--- src/rtl/nl_lights_zone_ctrl_pkg.sv ---
// ---------------------------------------------------------------------------
// nl_lights_pkg
// Shared types and default constants for the multi-zone lights controller.
//   zone_state_t     : per-zone FSM state (OFF / TIMED / FORCED)
//   DEF_NZONES       : default zone count
//   DEF_HOLD_CYCLES  : default on-time after the last qualified movement
//   DEF_DIM_CYCLES   : default pre-off warning window (LIGHTS_DIM_EN builds)
// ---------------------------------------------------------------------------
package nl_lights_pkg;

  typedef enum logic [1:0] {
    OFF    = 2'd0,
    TIMED  = 2'd1,
    FORCED = 2'd2
  } zone_state_t;

  localparam int unsigned DEF_NZONES      = 32'd4;
  localparam int unsigned DEF_HOLD_CYCLES = 32'd16;
  localparam int unsigned DEF_DIM_CYCLES  = 32'd4;

endpackage : nl_lights_pkg

--- src/rtl/nl_lights_zone_ctrl_if.sv ---
// ---------------------------------------------------------------------------
// nl_lights_zone_ctrl_if
// Bundles the sensor inputs and relay-driver outputs of the lights controller.
//   dark           : global ambient-dark indication
//   movement       : per-zone motion sensor level
//   force_on       : per-zone manual override
//   turn_on_lights : per-zone light enable (registered in the controller)
//   lights_on_cnt  : number of zones currently lit
//   dim_lights     : per-zone pre-off warning, present only when the
//                    LIGHTS_DIM_EN macro is defined
// Modports: master = sensor/test side, slave = controller side.
// ---------------------------------------------------------------------------
interface nl_lights_zone_ctrl_if #(
  parameter int unsigned NZONES = 32'd4
);

  localparam int unsigned CNT_W = $clog2(NZONES + 32'd1);

  logic              dark;
  logic [NZONES-1:0] movement;
  logic [NZONES-1:0] force_on;
  logic [NZONES-1:0] turn_on_lights;
  logic [CNT_W-1:0]  lights_on_cnt;
`ifdef LIGHTS_DIM_EN
  logic [NZONES-1:0] dim_lights;

  modport master (
    output dark, movement, force_on,
    input  turn_on_lights, lights_on_cnt, dim_lights
  );

  modport slave (
    input  dark, movement, force_on,
    output turn_on_lights, lights_on_cnt, dim_lights
  );
`else
  modport master (
    output dark, movement, force_on,
    input  turn_on_lights, lights_on_cnt
  );

  modport slave (
    input  dark, movement, force_on,
    output turn_on_lights, lights_on_cnt
  );
`endif

endinterface : nl_lights_zone_ctrl_if

--- src/rtl/nl_lights_zone_ctrl_zone.sv ---
// ---------------------------------------------------------------------------
// nl_lights_zone
// One lighting zone: OFF / TIMED / FORCED state machine plus hold counter.
// Optional macro: LIGHTS_DIM_EN adds the dim_o pre-off warning output.
// Ports:
//   clk, reset   : clock and synchronous active-high reset
//   dark_i       : global ambient-dark indication
//   movement_i   : this zone's motion sensor
//   force_on_i   : this zone's manual override
//   light_o      : registered light enable
//   light_d_o    : next value of light_o, lets the top keep its count aligned
//   dim_o        : registered pre-off warning (LIGHTS_DIM_EN only)
// ---------------------------------------------------------------------------
module nl_lights_zone
  import nl_lights_pkg::*;
#(
  parameter int unsigned HOLD_CYCLES = DEF_HOLD_CYCLES
`ifdef LIGHTS_DIM_EN
  , parameter int unsigned DIM_CYCLES = DEF_DIM_CYCLES
`endif
) (
  input  logic clk,
  input  logic reset,
  input  logic dark_i,
  input  logic movement_i,
  input  logic force_on_i,
  output logic light_o,
  output logic light_d_o
`ifdef LIGHTS_DIM_EN
  , output logic dim_o
`endif
);

  localparam int unsigned     CNT_W   = $clog2(HOLD_CYCLES + 32'd1);
  localparam logic [CNT_W-1:0] HOLD_LD = CNT_W'(HOLD_CYCLES);

  zone_state_t      state_q, state_d;
  logic [CNT_W-1:0] cnt_q, cnt_d;
  logic             light_q;
  logic             qual_mv;

  assign qual_mv = dark_i & movement_i;

  // Next-state and counter update, override first, then qualified movement.
  always_comb begin
    state_d = state_q;
    cnt_d   = cnt_q;
    if (force_on_i) begin
      state_d = FORCED;
      cnt_d   = '0;
    end else if (qual_mv) begin
      // Retrigger simply reloads; the hold never accumulates.
      state_d = TIMED;
      cnt_d   = HOLD_LD;
    end else begin
      case (state_q)
        TIMED: begin
          if (!dark_i || (cnt_q == CNT_W'(1))) begin
            state_d = OFF;
            cnt_d   = '0;
          end else begin
            cnt_d   = cnt_q - CNT_W'(1);
          end
        end
        FORCED: begin
          state_d = OFF;
          cnt_d   = '0;
        end
        OFF: begin
          state_d = OFF;
          cnt_d   = '0;
        end
        default: begin
          state_d = OFF;
          cnt_d   = '0;
        end
      endcase
    end
  end

  assign light_d_o = (state_d != OFF);

  // State, counter and light-enable registers.
  always_ff @(posedge clk) begin
    if (reset) begin
      state_q <= OFF;
      cnt_q   <= '0;
      light_q <= 1'b0;
    end else begin
      state_q <= state_d;
      cnt_q   <= cnt_d;
      light_q <= light_d_o;
    end
  end

  assign light_o = light_q;

`ifdef LIGHTS_DIM_EN
  localparam logic [CNT_W-1:0] DIM_LD = CNT_W'(DIM_CYCLES);

  logic dim_q;

  // Warning register, computed from next state so it lines up with light_o.
  always_ff @(posedge clk) begin
    if (reset) begin
      dim_q <= 1'b0;
    end else begin
      dim_q <= (state_d == TIMED) && (cnt_d <= DIM_LD);
    end
  end

  assign dim_o = dim_q;
`endif

endmodule : nl_lights_zone

--- src/rtl/nl_lights_zone_ctrl.sv ---
// ---------------------------------------------------------------------------
// nl_lights_zone_ctrl
// Multi-zone timed lights controller: NZONES independent nl_lights_zone
// instances plus a registered count of lit zones.
// Optional macro: LIGHTS_DIM_EN enables the DIM_CYCLES parameter and the
// dim_lights output on the bus.
// Ports:
//   clk   : clock, all state on the rising edge
//   reset : synchronous active-high reset
//   bus   : nl_lights_zone_ctrl_if slave (sensor inputs, relay outputs)
// ---------------------------------------------------------------------------
module nl_lights_zone_ctrl
  import nl_lights_pkg::*;
#(
  parameter int unsigned NZONES      = DEF_NZONES,
  parameter int unsigned HOLD_CYCLES = DEF_HOLD_CYCLES
`ifdef LIGHTS_DIM_EN
  , parameter int unsigned DIM_CYCLES = DEF_DIM_CYCLES
`endif
) (
  input logic                  clk,
  input logic                  reset,
  nl_lights_zone_ctrl_if.slave bus
);

  localparam int unsigned LCNT_W = $clog2(NZONES + 32'd1);

  logic [NZONES-1:0] light_vec;
  logic [NZONES-1:0] light_d_vec;
  logic [LCNT_W-1:0] lcnt_q, lcnt_d;
`ifdef LIGHTS_DIM_EN
  logic [NZONES-1:0] dim_vec;
`endif

  for (genvar g = 0; g < NZONES; g++) begin : g_zone
    nl_lights_zone #(
      .HOLD_CYCLES (HOLD_CYCLES)
`ifdef LIGHTS_DIM_EN
      , .DIM_CYCLES (DIM_CYCLES)
`endif
    ) u_zone (
      .clk        (clk),
      .reset      (reset),
      .dark_i     (bus.dark),
      .movement_i (bus.movement[g]),
      .force_on_i (bus.force_on[g]),
      .light_o    (light_vec[g]),
      .light_d_o  (light_d_vec[g])
`ifdef LIGHTS_DIM_EN
      , .dim_o    (dim_vec[g])
`endif
    );
  end

  // Population count of the zones' next light values.
  always_comb begin
    lcnt_d = '0;
    for (int i = 0; i < int'(NZONES); i++) begin
      lcnt_d = lcnt_d + LCNT_W'(light_d_vec[i]);
    end
  end

  // Count register; counts next values so it updates with turn_on_lights.
  always_ff @(posedge clk) begin
    if (reset) begin
      lcnt_q <= '0;
    end else begin
      lcnt_q <= lcnt_d;
    end
  end

  assign bus.turn_on_lights = light_vec;
  assign bus.lights_on_cnt  = lcnt_q;
`ifdef LIGHTS_DIM_EN
  assign bus.dim_lights     = dim_vec;
`endif

endmodule : nl_lights_zone_ctrl

--- src/flat_wrapper.sv ---
// flat-port wrapper written by rule: the top's interface ports become plain ports
module nl_lights_zone_ctrl_flat import nl_lights_pkg::*;
#(
  parameter int unsigned NZONES      = DEF_NZONES,
  parameter int unsigned HOLD_CYCLES = DEF_HOLD_CYCLES

)
  (clk, reset, bus_dark, bus_movement, bus_force_on, bus_turn_on_lights, bus_lights_on_cnt);
  nl_lights_zone_ctrl_if #(.NZONES(NZONES)) bus_i ();
  input logic clk;
  input logic reset;
  input wire logic [$bits(bus_i.dark)-1:0] bus_dark;
  input wire logic [$bits(bus_i.movement)-1:0] bus_movement;
  input wire logic [$bits(bus_i.force_on)-1:0] bus_force_on;
  output wire logic [$bits(bus_i.turn_on_lights)-1:0] bus_turn_on_lights;
  output wire logic [$bits(bus_i.lights_on_cnt)-1:0] bus_lights_on_cnt;
  assign bus_i.dark = bus_dark;
  assign bus_i.movement = bus_movement;
  assign bus_i.force_on = bus_force_on;
  assign bus_turn_on_lights = bus_i.turn_on_lights;
  assign bus_lights_on_cnt = bus_i.lights_on_cnt;
  nl_lights_zone_ctrl #(.NZONES(NZONES), .HOLD_CYCLES(HOLD_CYCLES)) u_core (.clk(clk), .reset(reset), .bus(bus_i));
endmodule
--- config.mk ---
export PLATFORM = ihp-sg13g2
export DESIGN_NAME = nl_lights_zone_ctrl_flat
export DESIGN_NICKNAME = d
export VERILOG_FILES = /design/src/rtl/nl_lights_zone_ctrl_pkg.sv /design/src/rtl/nl_lights_zone_ctrl_if.sv /design/src/rtl/nl_lights_zone_ctrl_zone.sv /design/src/rtl/nl_lights_zone_ctrl.sv /design/src/flat_wrapper.sv
export SDC_FILE = /design/constraint.sdc
export NUM_CORES = 1
export LEC_CHECK = 0
export ABC_AREA = 1
export BUFFER_PORTS_ARGS = -buffer_cell sg13g2_buf_2
export CORE_MARGIN = 24
export CORE_UTILIZATION = 58
export CTS_BUF_LIST = sg13g2_buf_8
export DETAILED_ROUTE_END_ITERATION = 8
export HOLD_SLACK_MARGIN = 0.1
export PLACE_DENSITY = 0.78
export SLEW_MARGIN = 30
export SYNTH_ARGS = -nofsm -noshare
export SYNTH_HDL_FRONTEND = slang
export SYNTH_SLANG_ARGS = --single-unit
--- constraint.sdc ---
create_clock -name clk -period 1.4 [get_ports clk]
set_clock_uncertainty 0.05 [all_clocks]
set_input_delay 0.07 -clock clk [delete_from_list [all_inputs] [get_ports clk]]
set_output_delay 0.07 -clock clk [all_outputs]
set_load 0.01 [all_outputs]
==> results of run 1 <==
==> registers in the layout, summed over array words and instances, names as in the netlist <==
signal / flops
u_core.g_zone.u_zone.light_o: 4
u_core.g_zone.u_zone.state_q: 8
u_core.g_zone.u_zone.cnt_q: 20
u_core.bus.lights_on_cnt: 3
==> worst max-delay path by stage <==
stage,startpoint,endpoint,slack [ns]
after floorplan,u_core.g_zone[1].u_zone.cnt_q[0],u_core.bus.lights_on_cnt[1],0.38
after global placement,u_core.g_zone[1].u_zone.cnt_q[0],u_core.bus.lights_on_cnt[1],0.31
after detailed placement,u_core.g_zone[0].u_zone.cnt_q[0],u_core.bus.lights_on_cnt[0],0.20
after CTS,u_core.g_zone[1].u_zone.cnt_q[0],u_core.bus.lights_on_cnt[1],0.19
after global routing,u_core.g_zone[1].u_zone.cnt_q[0],u_core.bus.lights_on_cnt[0],0.07
final,u_core.g_zone[1].u_zone.cnt_q[0],u_core.bus.lights_on_cnt[0],0.18
==> tightest hold or removal path: stages <==
cell and delay, ns:
buf_2 0.06, nand2_1 0.07, a21oi_1 0.09
==> through the flow <==
step           std cells  utilization [%]  hold slack, ns  instance area [um^2]
6_report             259             76.8           0.106                  3740
5_1_grt              259             76.8           0.122                  3740
4_1_cts              259             76.8           0.105                  3740
3_5_place_dp         237             69.2           0.181                  3370
3_3_place_gp         237             69.2           0.171                  3370
2_1_floorplan        224                -           0.110                  3240
==> cells by family after synthesis <==
family                 Yosys count  share of synthesized area (%)
AND/OR/NAND/NOR                 99                           28.5
AO/OA/AOI/OAI                   21                           6.36
flip-flops                      35                           57.3
other                            1                          0.242
buffers and inverters           32                           6.67
XOR/XNOR                         2                          0.970
==> layout make-up <==
class	count	area [um^2]	share of cell area, %
multi-input cells	122	1070	28.7
repair buffers	26	292	7.82
clock buffers	9	212	5.68
clock inverters	5	27.2	0.729
inverters	27	163	4.37
tie cells	35	254	6.80
flip-flops and latches	35	1710	45.9
==> where the power goes <==
part           switching (W)  internal [W]  total [W]
logic              0.0000652     0.0000470   0.000112
registers         0.00000574       0.00139    0.00139
clock network       0.000281      0.000482   0.000763
==> cell usage after synthesis (all sizes together) (2+ instances only) <==
| cell | instances | area, um^2 |
|---|---|---|
| a21oi | 18 | 163 |
| and2 | 2 | 18.1 |
| buf | 5 | 36.3 |
| dfrbpq | 35 | 1710 |
| inv | 27 | 163 |
| nand2 | 34 | 258 |
| nand2b | 2 | 18.1 |
| nand3 | 9 | 81.6 |
| nand3b | 2 | 25.4 |
| nand4 | 6 | 65.3 |
| nor2 | 29 | 229 |
| nor2b | 7 | 63.5 |
| nor3 | 7 | 85.3 |
| o21ai | 3 | 27.2 |
| xnor2 | 2 | 29.0 |
==> repair_timing <==
item / CTS / global route
gates resized for setup: 0 / 0
hold buffers: 8 / 0
hold endpoints to repair: 13 / 0
==> per-layer routing <==
layer | vias up | routed length, um
Metal1 | 726 | -
Metal2 | 567 | 2520
Metal3 | 22 | 1930
Metal4 | 0 | 104
Metal5 | - | 0
==> flow_summary.json, run 1 <==
{
  "antenna_cells": 0,
  "crit_fanout": 5,
  "busiest_layer": "Metal2",
  "tns_ns": 0,
  "hpwlAfterDp_um": 3540,
  "gr-usage-metal3_pct": 7.85,
  "overflow": 0,
  "grt_pass1_wl_um": 7730,
  "finalHoldViolations": 0,
  "critPathArrivalTime_ns": 1.22,
  "grt_max_degree": 9,
  "detail_route.iter0.violations": 41,
  "port_buffers": 17,
  "slowest_stage": "dfrbpq_1",
  "slew_violations": 0,
  "cp_num_buf_inv": 1,
  "fp.dieArea_um2": 14400,
  "cts_root_buf": "buf_8",
  "fin_crit_ns": 1.22,
  "post-route-period-util_pct": 86.9,
  "path_cells": "inv_4 -> nor2_2 -> nand3_1 -> nand2_1 -> nand3_1 -> nand2_2 -> nand3_1 -> nand3_1 -> nand2_2 -> nor2_2",
  "status": "finished, final reports clean",
  "ir_worst_vdd_mv": 4.61,
  "layout_common_cells": "dfrbpq_1 (35), tiehi (35), nand2_1 (31)",
  "fp-row-count": 18,
  "nFillCells": 207,
  "drc": 0,
  "drive_gt1_share_pct": 16.2,
  "syn_avg_cell_area_um2": 15.8,
  "numCtsBuffers": 9,
  "holdPathStages": 3,
  "firstDrtPassIters": 4,
  "grtUsagemetal4_pct": 0,
  "worst_hold_path_type": "in -> reg",
  "synth_cell_types": 22,
  "fp.dieH_um": 120,
  "antenna_found_initial": 0,
  "cts_tree": "built",
  "critPathRequiredTime_ns": 1.40,
  "final_antenna_net_count": 0,
  "leakage_nw": 94.2,
  "routedWlPerCell_um": 17.6,
  "crit_path_max_incr_delay_ns": 0.24,
  "routabilityCongestion": 0.496,
  "cts.clk_slew.worst_paths_ns": 0.03,
  "ff2ff_path_depth": 10,
  "path_depth": 10,
  "start_util_pct": 61.5,
  "tightestPinTransition_ns": 0.247,
  "cts.sinks": 35,
  "worstHoldEndpoint": "u_core.g_zone[0].u_zone.state_q[0]",
  "end_kind": "flip-flop",
  "worstHoldStart": "bus_movement[0]",
  "cap_violations": 0,
  "n_tap_cell": 0,
  "vias": 1315,
  "r2r_end": "u_core.bus.lights_on_cnt[0]",
  "final_nets": 267,
  "area_delta_synth_final_pct": 24.8,
  "rsz0062_at_grt": "false",
  "fmax_mhz": 822,
  "ios": 18,
  "start_kind": "flip-flop",
  "slew_headroom_pct": 90.2,
  "r2r_setup_slack_ns": 0.18,
  "htreeDepth": 3,
  "grt_pass1_vias": 1405,
  "cellPowerDensity_nw_per_um2": 607,
  "synthFlopType": "dfrbpq_1",
  "clockBufferDepth": 2,
  "core_area_um2": 4870,
  "ys_seq_elements": 35,
  "synthesis.area_um2": 2990,
  "grt_util_metal2_pct": 12.4,
  "finalSetupViolCount": 0,
  "cts_setup_buffers": 0,
  "routed_wl_um": 4550,
  "crit_top_cell": "nand3_1",
  "ys_seq_area_share_pct": 57.3,
  "vias_per_cell": 5.08,
  "yosys_warnings": 1,
  "die_x_um": 120,
  "grt_usage_pct": 4.92,
  "path_delay_family": "simple AND/OR/NAND/NOR gates",
  "pre_cts_ws_ns": 0.199,
  "reg2reg_from": "u_core.g_zone[1].u_zone.cnt_q[0]",
  "finalPower_w": 0.00227,
  "drv_fanout": 0,
  "clock_latency_ns": 0.17,
  "fin_ws_ns": 0.183,
  "synth_cells": 190,
  "path_class": "reg -> reg"
}
Note: power is estimated with default switching activity, not from simulation.
==> run 2, diff against run 1 <==
--- a/config.mk
+++ b/config.mk
@@ -5,14 +5,13 @@
 export SDC_FILE = /design/constraint.sdc
 export NUM_CORES = 1
 export LEC_CHECK = 0
-export ABC_AREA = 1
-export BUFFER_PORTS_ARGS = -buffer_cell sg13g2_buf_2
 export CORE_MARGIN = 24
 export CORE_UTILIZATION = 58
 export CTS_BUF_LIST = sg13g2_buf_8
 export DETAILED_ROUTE_END_ITERATION = 8
+export DONT_BUFFER_PORTS = 1
 export HOLD_SLACK_MARGIN = 0.1
-export PLACE_DENSITY = 0.78
+export PLACE_DENSITY = 0.74
 export SLEW_MARGIN = 30
 export SYNTH_ARGS = -nofsm -noshare
 export SYNTH_HDL_FRONTEND = slang
==> flow_summary.json, run 2 <==
{
  "cts_root_buf": "buf_8",
  "n_tap_cell": 0,
  "critPathArrivalTime_ns": 1.24,
  "final_nets": 217,
  "numCtsBuffers": 9,
  "layout_common_cells": "dfrbpq_1 (35), tiehi (35), nor2_1 (23)",
  "firstDrtPassIters": 4,
  "hpwlAfterDp_um": 3060,
  "worst_hold_path_type": "in -> reg",
  "vias_per_cell": 5.17,
  "ios": 18,
  "synth_area_leaders": "dfrbpq_1 (59%), nor2_1 (5.7%), xnor2_1 (5.0%)",
  "port_buffers": 0,
  "clockBufferDepth": 2,
  "routed_wl_um": 4210,
  "fp.dieArea_um2": 14200,
  "netlist_top_cells_count": "dfrbpq_1 (35), nor2_1 (23), nor2b_1 (14)",
  "routedWlPerCell_um": 20.1,
  "worstHoldEndpoint": "u_core.g_zone[3].u_zone.light_o",
  "tns_ns": 0,
  "reg2reg_from": "u_core.g_zone[0].u_zone.cnt_q[1]",
  "synthFlopType": "dfrbpq_1",
  "worstHoldStart": "bus_force_on[3]",
  "slowest_stage": "dlygate4sd3_1",
  "detail_route.iter0.violations": 29,
  "cap_violations": 0,
  "path_delay_family": "buffers and inverters",
  "r2r_setup_slack_ns": 0.29,
  "yosysTopAreaCell": "dfrbpq_1",
  "yosys_warnings": 1,
  "routabilityCongestion": 0.497,
  "start_util_pct": 60.6,
  "ys_seq_elements": 35,
  "htreeDepth": 3,
  "regMostFlops": "u_core.g_zone.u_zone.cnt_q",
  "syn_avg_cell_area_um2": 19.3,
  "cts_tree": "built",
  "crit_fanout": 8,
  "yosysMostFrequentCell": "dfrbpq_1",
  "end_kind": "flip-flop",
  "overflow": 0,
  "holdPathStages": 3,
  "start_kind": "primary input",
  "nFillCells": 197,
  "seqCellArea_um2": 1710,
  "hold_ws_ns": 0.105,
  "status": "finished, final reports clean",
  "fp-row-count": 18,
  "fp.dieH_um": 119,
  "ys_seq_area_share_pct": 58.6,
  "finalSetupViolCount": 0,
  "area_delta_synth_final_pct": 22.3,
  "grt_pass1_vias": 1167,
  "cts_setup_buffers": 0,
  "leakage_nw": 104,
  "grt_pass1_wl_um": 6900,
  "cts_resized": 0,
  "antenna_found_initial": 0,
  "post-route-period-util_pct": 90.7,
  "synthesis.area_um2": 2930,
  "cts.clk_slew.worst_paths_ns": 0.03,
  "cp_num_buf_inv": 1,
  "synth_top_area_share_pct": 58.6,
  "path_class": "in -> reg",
  "tightestPinTransition_ns": 0.233,
  "multi_input_area_um2": 1140,
  "clock_latency_ns": 0.17,
  "r2r_end": "u_core.bus.lights_on_cnt[1]",
  "pre_cts_ws_ns": 0.294,
  "synth_cell_types": 28,
  "synth_cells": 152,
  "core_area_um2": 4830,
  "finalHoldViolations": 0,
  "fmax_mhz": 787,
  "cts.sinks": 35,
  "crit_path_max_incr_delay_ns": 0.47,
  "largest_register_ffs": 20,
  "slew_violations": 0,
  "drv_fanout": 0,
  "grt_usage_pct": 4.58,
  "rsz0062_at_grt": "false",
  "fin_crit_ns": 1.27,
  "final_antenna_net_count": 0,
  "drive_gt1_share_pct": 10.5,
  "vias": 1080,
  "die_x_um": 119,
  "ir_worst_vdd_mv": 3.70,
  "ff2ff_path_depth": 6,
  "drc": 0,
  "antenna_cells": 0,
  "fin_ws_ns": 0.130,
  "path_cells": "dlygate4sd3_1 -> nand3b_1 -> a21o_2 -> nand2_2 -> nor2_1 -> a21o_1 -> a221oi_1",
  "slew_headroom_pct": 90.7,
  "critPathRequiredTime_ns": 1.37,
  "grt_max_degree": 17,
  "cellPowerDensity_nw_per_um2": 629
}
-- run 2: through the flow --
step	util (%)	instance area [um^2]	power (W)	cells
finish	74.1	3580	0.00225	209
CTS	73.8	3570	0.00226	207
floorplan	-	3180	0.00147	186
detailed placement	64.5	3120	0.00148	180
global route	74.1	3580	0.00232	209
global placement	64.5	3120	0.00147	180
-- run 2: final cells by class --
cell class                 instances  area share, %
tie                               35           7.09
sequential                        35           47.9
multi-input combinational        109           31.9
clock buffer                       9           5.93
timing repair buffer              15           6.33
inverter                           1          0.152
clock inverter                     5          0.760
-- run 2: what timing repair did --
item                       4_1_cts  5_1_grt
hold buffers                    13        0
hold endpoints to repair        35        0
setup endpoints to repair        0        0
-- run 2: report_power, final --
group	switching [W]	total [W]	internal, W
registers	0.0000121	0.00140	0.00139
logic	0.0000506	0.000100	0.0000497
clock network	0.000272	0.000753	0.000481
-- run 2: worst register-to-register path, delay by kind of cell, from the launching register on --
family	cells	stage delay (ns)
AND/OR/NAND/NOR	4	0.39
flip-flops	1	0.21
AO/OA/AOI/OAI	2	0.31
-- run 2: worst max path at each step --
stage	startpoint	cells after the start	slack, ns	end
2_1_floorplan	u_core.g_zone[0].u_zone.cnt_q[1]	6	0.40	u_core.bus.lights_on_cnt[0]
3_3_place_gp	u_core.g_zone[0].u_zone.cnt_q[1]	6	0.34	u_core.bus.lights_on_cnt[1]
3_5_place_dp	u_core.g_zone[0].u_zone.cnt_q[1]	6	0.29	u_core.bus.lights_on_cnt[1]
4_1_cts	bus_dark	7	0.13	u_core.bus.lights_on_cnt[1]
5_1_grt	bus_dark	7	0.06	u_core.bus.lights_on_cnt[1]
6_report	bus_dark	7	0.13	u_core.bus.lights_on_cnt[1]
-- run 2: cell families (layout without fill, tap and decap cells) --
group | Yosys count | in the layout | synth area share [%]
AO/OA/AOI/OAI | 20 | 20 | 7.37
XOR/XNOR | 15 | 15 | 7.43
buffers and inverters | 7 | 30 | 2.23
flip-flops | 35 | 35 | 58.6
other | 1 | 35 | 0.248
AND/OR/NAND/NOR | 74 | 74 | 24.2
-- run 2: layer usage --
metal / up-vias / part of all wire, % / wire length (um) / GRT usage [%]
Metal2: 461 / 57 / 2400 / 12.1
Metal5: - / 0 / 0 / 0
Metal4: 0 / 0.88 / 37 / 0
Metal3: 11 / 42 / 1770 / 6.84
Metal1: 608 / - / - / -
==> run 3, diff against run 2 <==
--- a/config.mk
+++ b/config.mk
@@ -7,11 +7,11 @@
 export LEC_CHECK = 0
 export CORE_MARGIN = 24
 export CORE_UTILIZATION = 58
-export CTS_BUF_LIST = sg13g2_buf_8
 export DETAILED_ROUTE_END_ITERATION = 8
 export DONT_BUFFER_PORTS = 1
 export HOLD_SLACK_MARGIN = 0.1
 export PLACE_DENSITY = 0.74
+export REMOVE_ABC_BUFFERS = 1
 export SLEW_MARGIN = 30
 export SYNTH_ARGS = -nofsm -noshare
 export SYNTH_HDL_FRONTEND = slang
==> flow_summary.json, run 3 (synthesized netlist as in run 2, its figures left out) <==
{
  "status": "finished, final reports clean",
  "internal_power_w": 0.00168,
  "core_area_um2": 4830,
  "nFillCells": 220,
  "finalHoldViolations": 0,
  "tns_ns": 0,
  "worst_hold_path_type": "in -> reg",
  "htreeDepth": 3,
  "path_cells": "dlygate4sd3_1 -> a21oi_1 -> dlygate4sd3_1 -> nand2_2 -> xnor2_1 -> xnor2_1 -> nor2_1",
  "pre_cts_ws_ns": 0.298,
  "grt_max_degree": 17,
  "crit_path_max_incr_delay_ns": 0.40,
  "fin_cells": 210,
  "n_tap_cell": 0,
  "fp.dieH_um": 119,
  "cts_root_buf": "buf_4",
  "cts_tree": "built",
  "routedWlPerCell_um": 20.1,
  "fp-row-count": 18,
  "detail_route.iter0.violations": 46,
  "ir_worst_vdd_mv": 2.91,
  "critPathArrivalTime_ns": 1.30,
  "switching_power_w": 0.000295,
  "path_delay_family": "buffers and inverters",
  "critPathRequiredTime_ns": 1.45,
  "start_util_pct": 60.6,
  "vias_per_cell": 5.15,
  "layout_common_cells": "dfrbpq_1 (35), tiehi (35), nor2_1 (23)",
  "end_kind": "flip-flop",
  "fin_ws_ns": 0.155,
  "rsz0062_at_grt": "false",
  "cts_setup_buffers": 0,
  "die_x_um": 119,
  "grt_pass1_vias": 1157,
  "drc": 0,
  "overflow": 0,
  "routed_wl_um": 4210,
  "routabilityCongestion": 0.505,
  "fmax_mhz": 803,
  "area_delta_synth_final_pct": 20.1,
  "cts.clk_slew.worst_paths_ns": 0.04,
  "clockBufferDepth": 2,
  "largest_register_ffs": 20,
  "regMostFlops": "u_core.g_zone.u_zone.cnt_q",
  "antenna_cells": 0,
  "drv_fanout": 0,
  "seqCellArea_um2": 1710,
  "clock_latency_ns": 0.23,
  "fp.dieArea_um2": 14200,
  "hpwlAfterDp_um": 2980,
  "grt_pass1_wl_um": 6920,
  "cts.sinks": 35,
  "leakage_nw": 102,
  "final_nets": 218,
  "placed_cells": 180,
  "port_buffers": 0,
  "slew_violations": 0,
  "cellPowerDensity_nw_per_um2": 562,
  "pwr-share-comb_pct": 5.1,
  "p_seq_share_pct": 70.6,
  "drive_gt1_share_pct": 10.5,
  "vias": 1081,
  "finalSetupViolCount": 0,
  "grt_usage_pct": 4.62,
  "post-route-period-util_pct": 88.9,
  "slew_headroom_pct": 91.6,
  "path_class": "in -> reg",
  "clkPwrFrac_pct": 24.2,
  "switching_share_pct": 14.9,
  "slowest_stage": "dlygate4sd3_1",
  "final_antenna_net_count": 0,
  "fin_crit_ns": 1.24,
  "ios": 18,
  "cp_num_buf_inv": 2,
  "antenna_found_initial": 0,
  "multi_input_area_um2": 1140,
  "start_kind": "primary input",
  "numCtsBuffers": 9,
  "firstDrtPassIters": 4,
  "tightestPinTransition_ns": 0.210,
  "crit_fanout": 4,
  "cap_violations": 0
}
[run 3: cell types whose count changed in the layout (fill, tap and decap cells not counted)]
cell | before | now
dlygate4sd3_1 | 13 | 14
buf_4 | 0 | 9
buf_8 | 9 | 0
[run 3: layout make-up]
class,count,share of cell area (%)
inverter,1,0.155
clock inverter,5,0.774
multi-input combinational,109,32.5
clock buffer,9,3.72
timing repair buffer,16,6.91
sequential,35,48.8
tie,35,7.22
[run 3: worst reg2reg max path: cells and delay by family (launching register included)]
family | cells | stage delay (ns)
AND/OR/NAND/NOR | 4 | 0.40
AO/OA/AOI/OAI | 2 | 0.31
flip-flops | 1 | 0.21
[run 3: layer usage]
metal   track usage (%)  up-vias  wire, um
Metal5                0        -         0
Metal4                0        0        80
Metal3             6.81       12      1760
Metal2             12.4      460      2370
Metal1                -      609         -
[run 3: stage by stage]
stage / util, % / power, W / hold WS (ns) / instance area [um^2]
after floorplan: - / 0.00146 / 0.0727 / 3120
after global placement: 64.5 / 0.00147 / 0.0806 / 3120
after detailed placement: 64.5 / 0.00148 / 0.0806 / 3120
after CTS: 72.4 / 0.00198 / 0.127 / 3500
after global routing: 72.7 / 0.00204 / 0.154 / 3520
final: 72.7 / 0.00197 / 0.132 / 3520
[run 3: power by group through the flow]
stage | registers, W | logic [W] | clock network [W]
global route | 0.00140 | 0.000114 | 0.000530
finish | 0.00140 | 0.000101 | 0.000478
detailed placement | 0.00141 | 0.0000647 | 0
global placement | 0.00141 | 0.0000634 | 0
floorplan | 0.00141 | 0.0000575 | 0
CTS | 0.00140 | 0.0000982 | 0.000487
[run 3: worst paths after layout]
kind,start,endpoint,slack (ns),depth (start not counted)
hold / removal,bus_dark,u_core.bus.lights_on_cnt[0],0.13,5
setup / recovery,bus_force_on[1],u_core.bus.lights_on_cnt[0],0.16,7
setup reg to reg,u_core.g_zone[0].u_zone.cnt_q[1],u_core.bus.lights_on_cnt[1],0.27,6
hold reg to reg,u_core.g_zone[2].u_zone.cnt_q[0],u_core.g_zone[2].u_zone.cnt_q[0],0.26,1
[run 3: timing repair]
action / CTS / global route
resized for setup: 0 / 0
endpoints found under the hold margin: 35 / 0
endpoints found under the setup margin: 0 / 0
hold buffers: 14 / 0
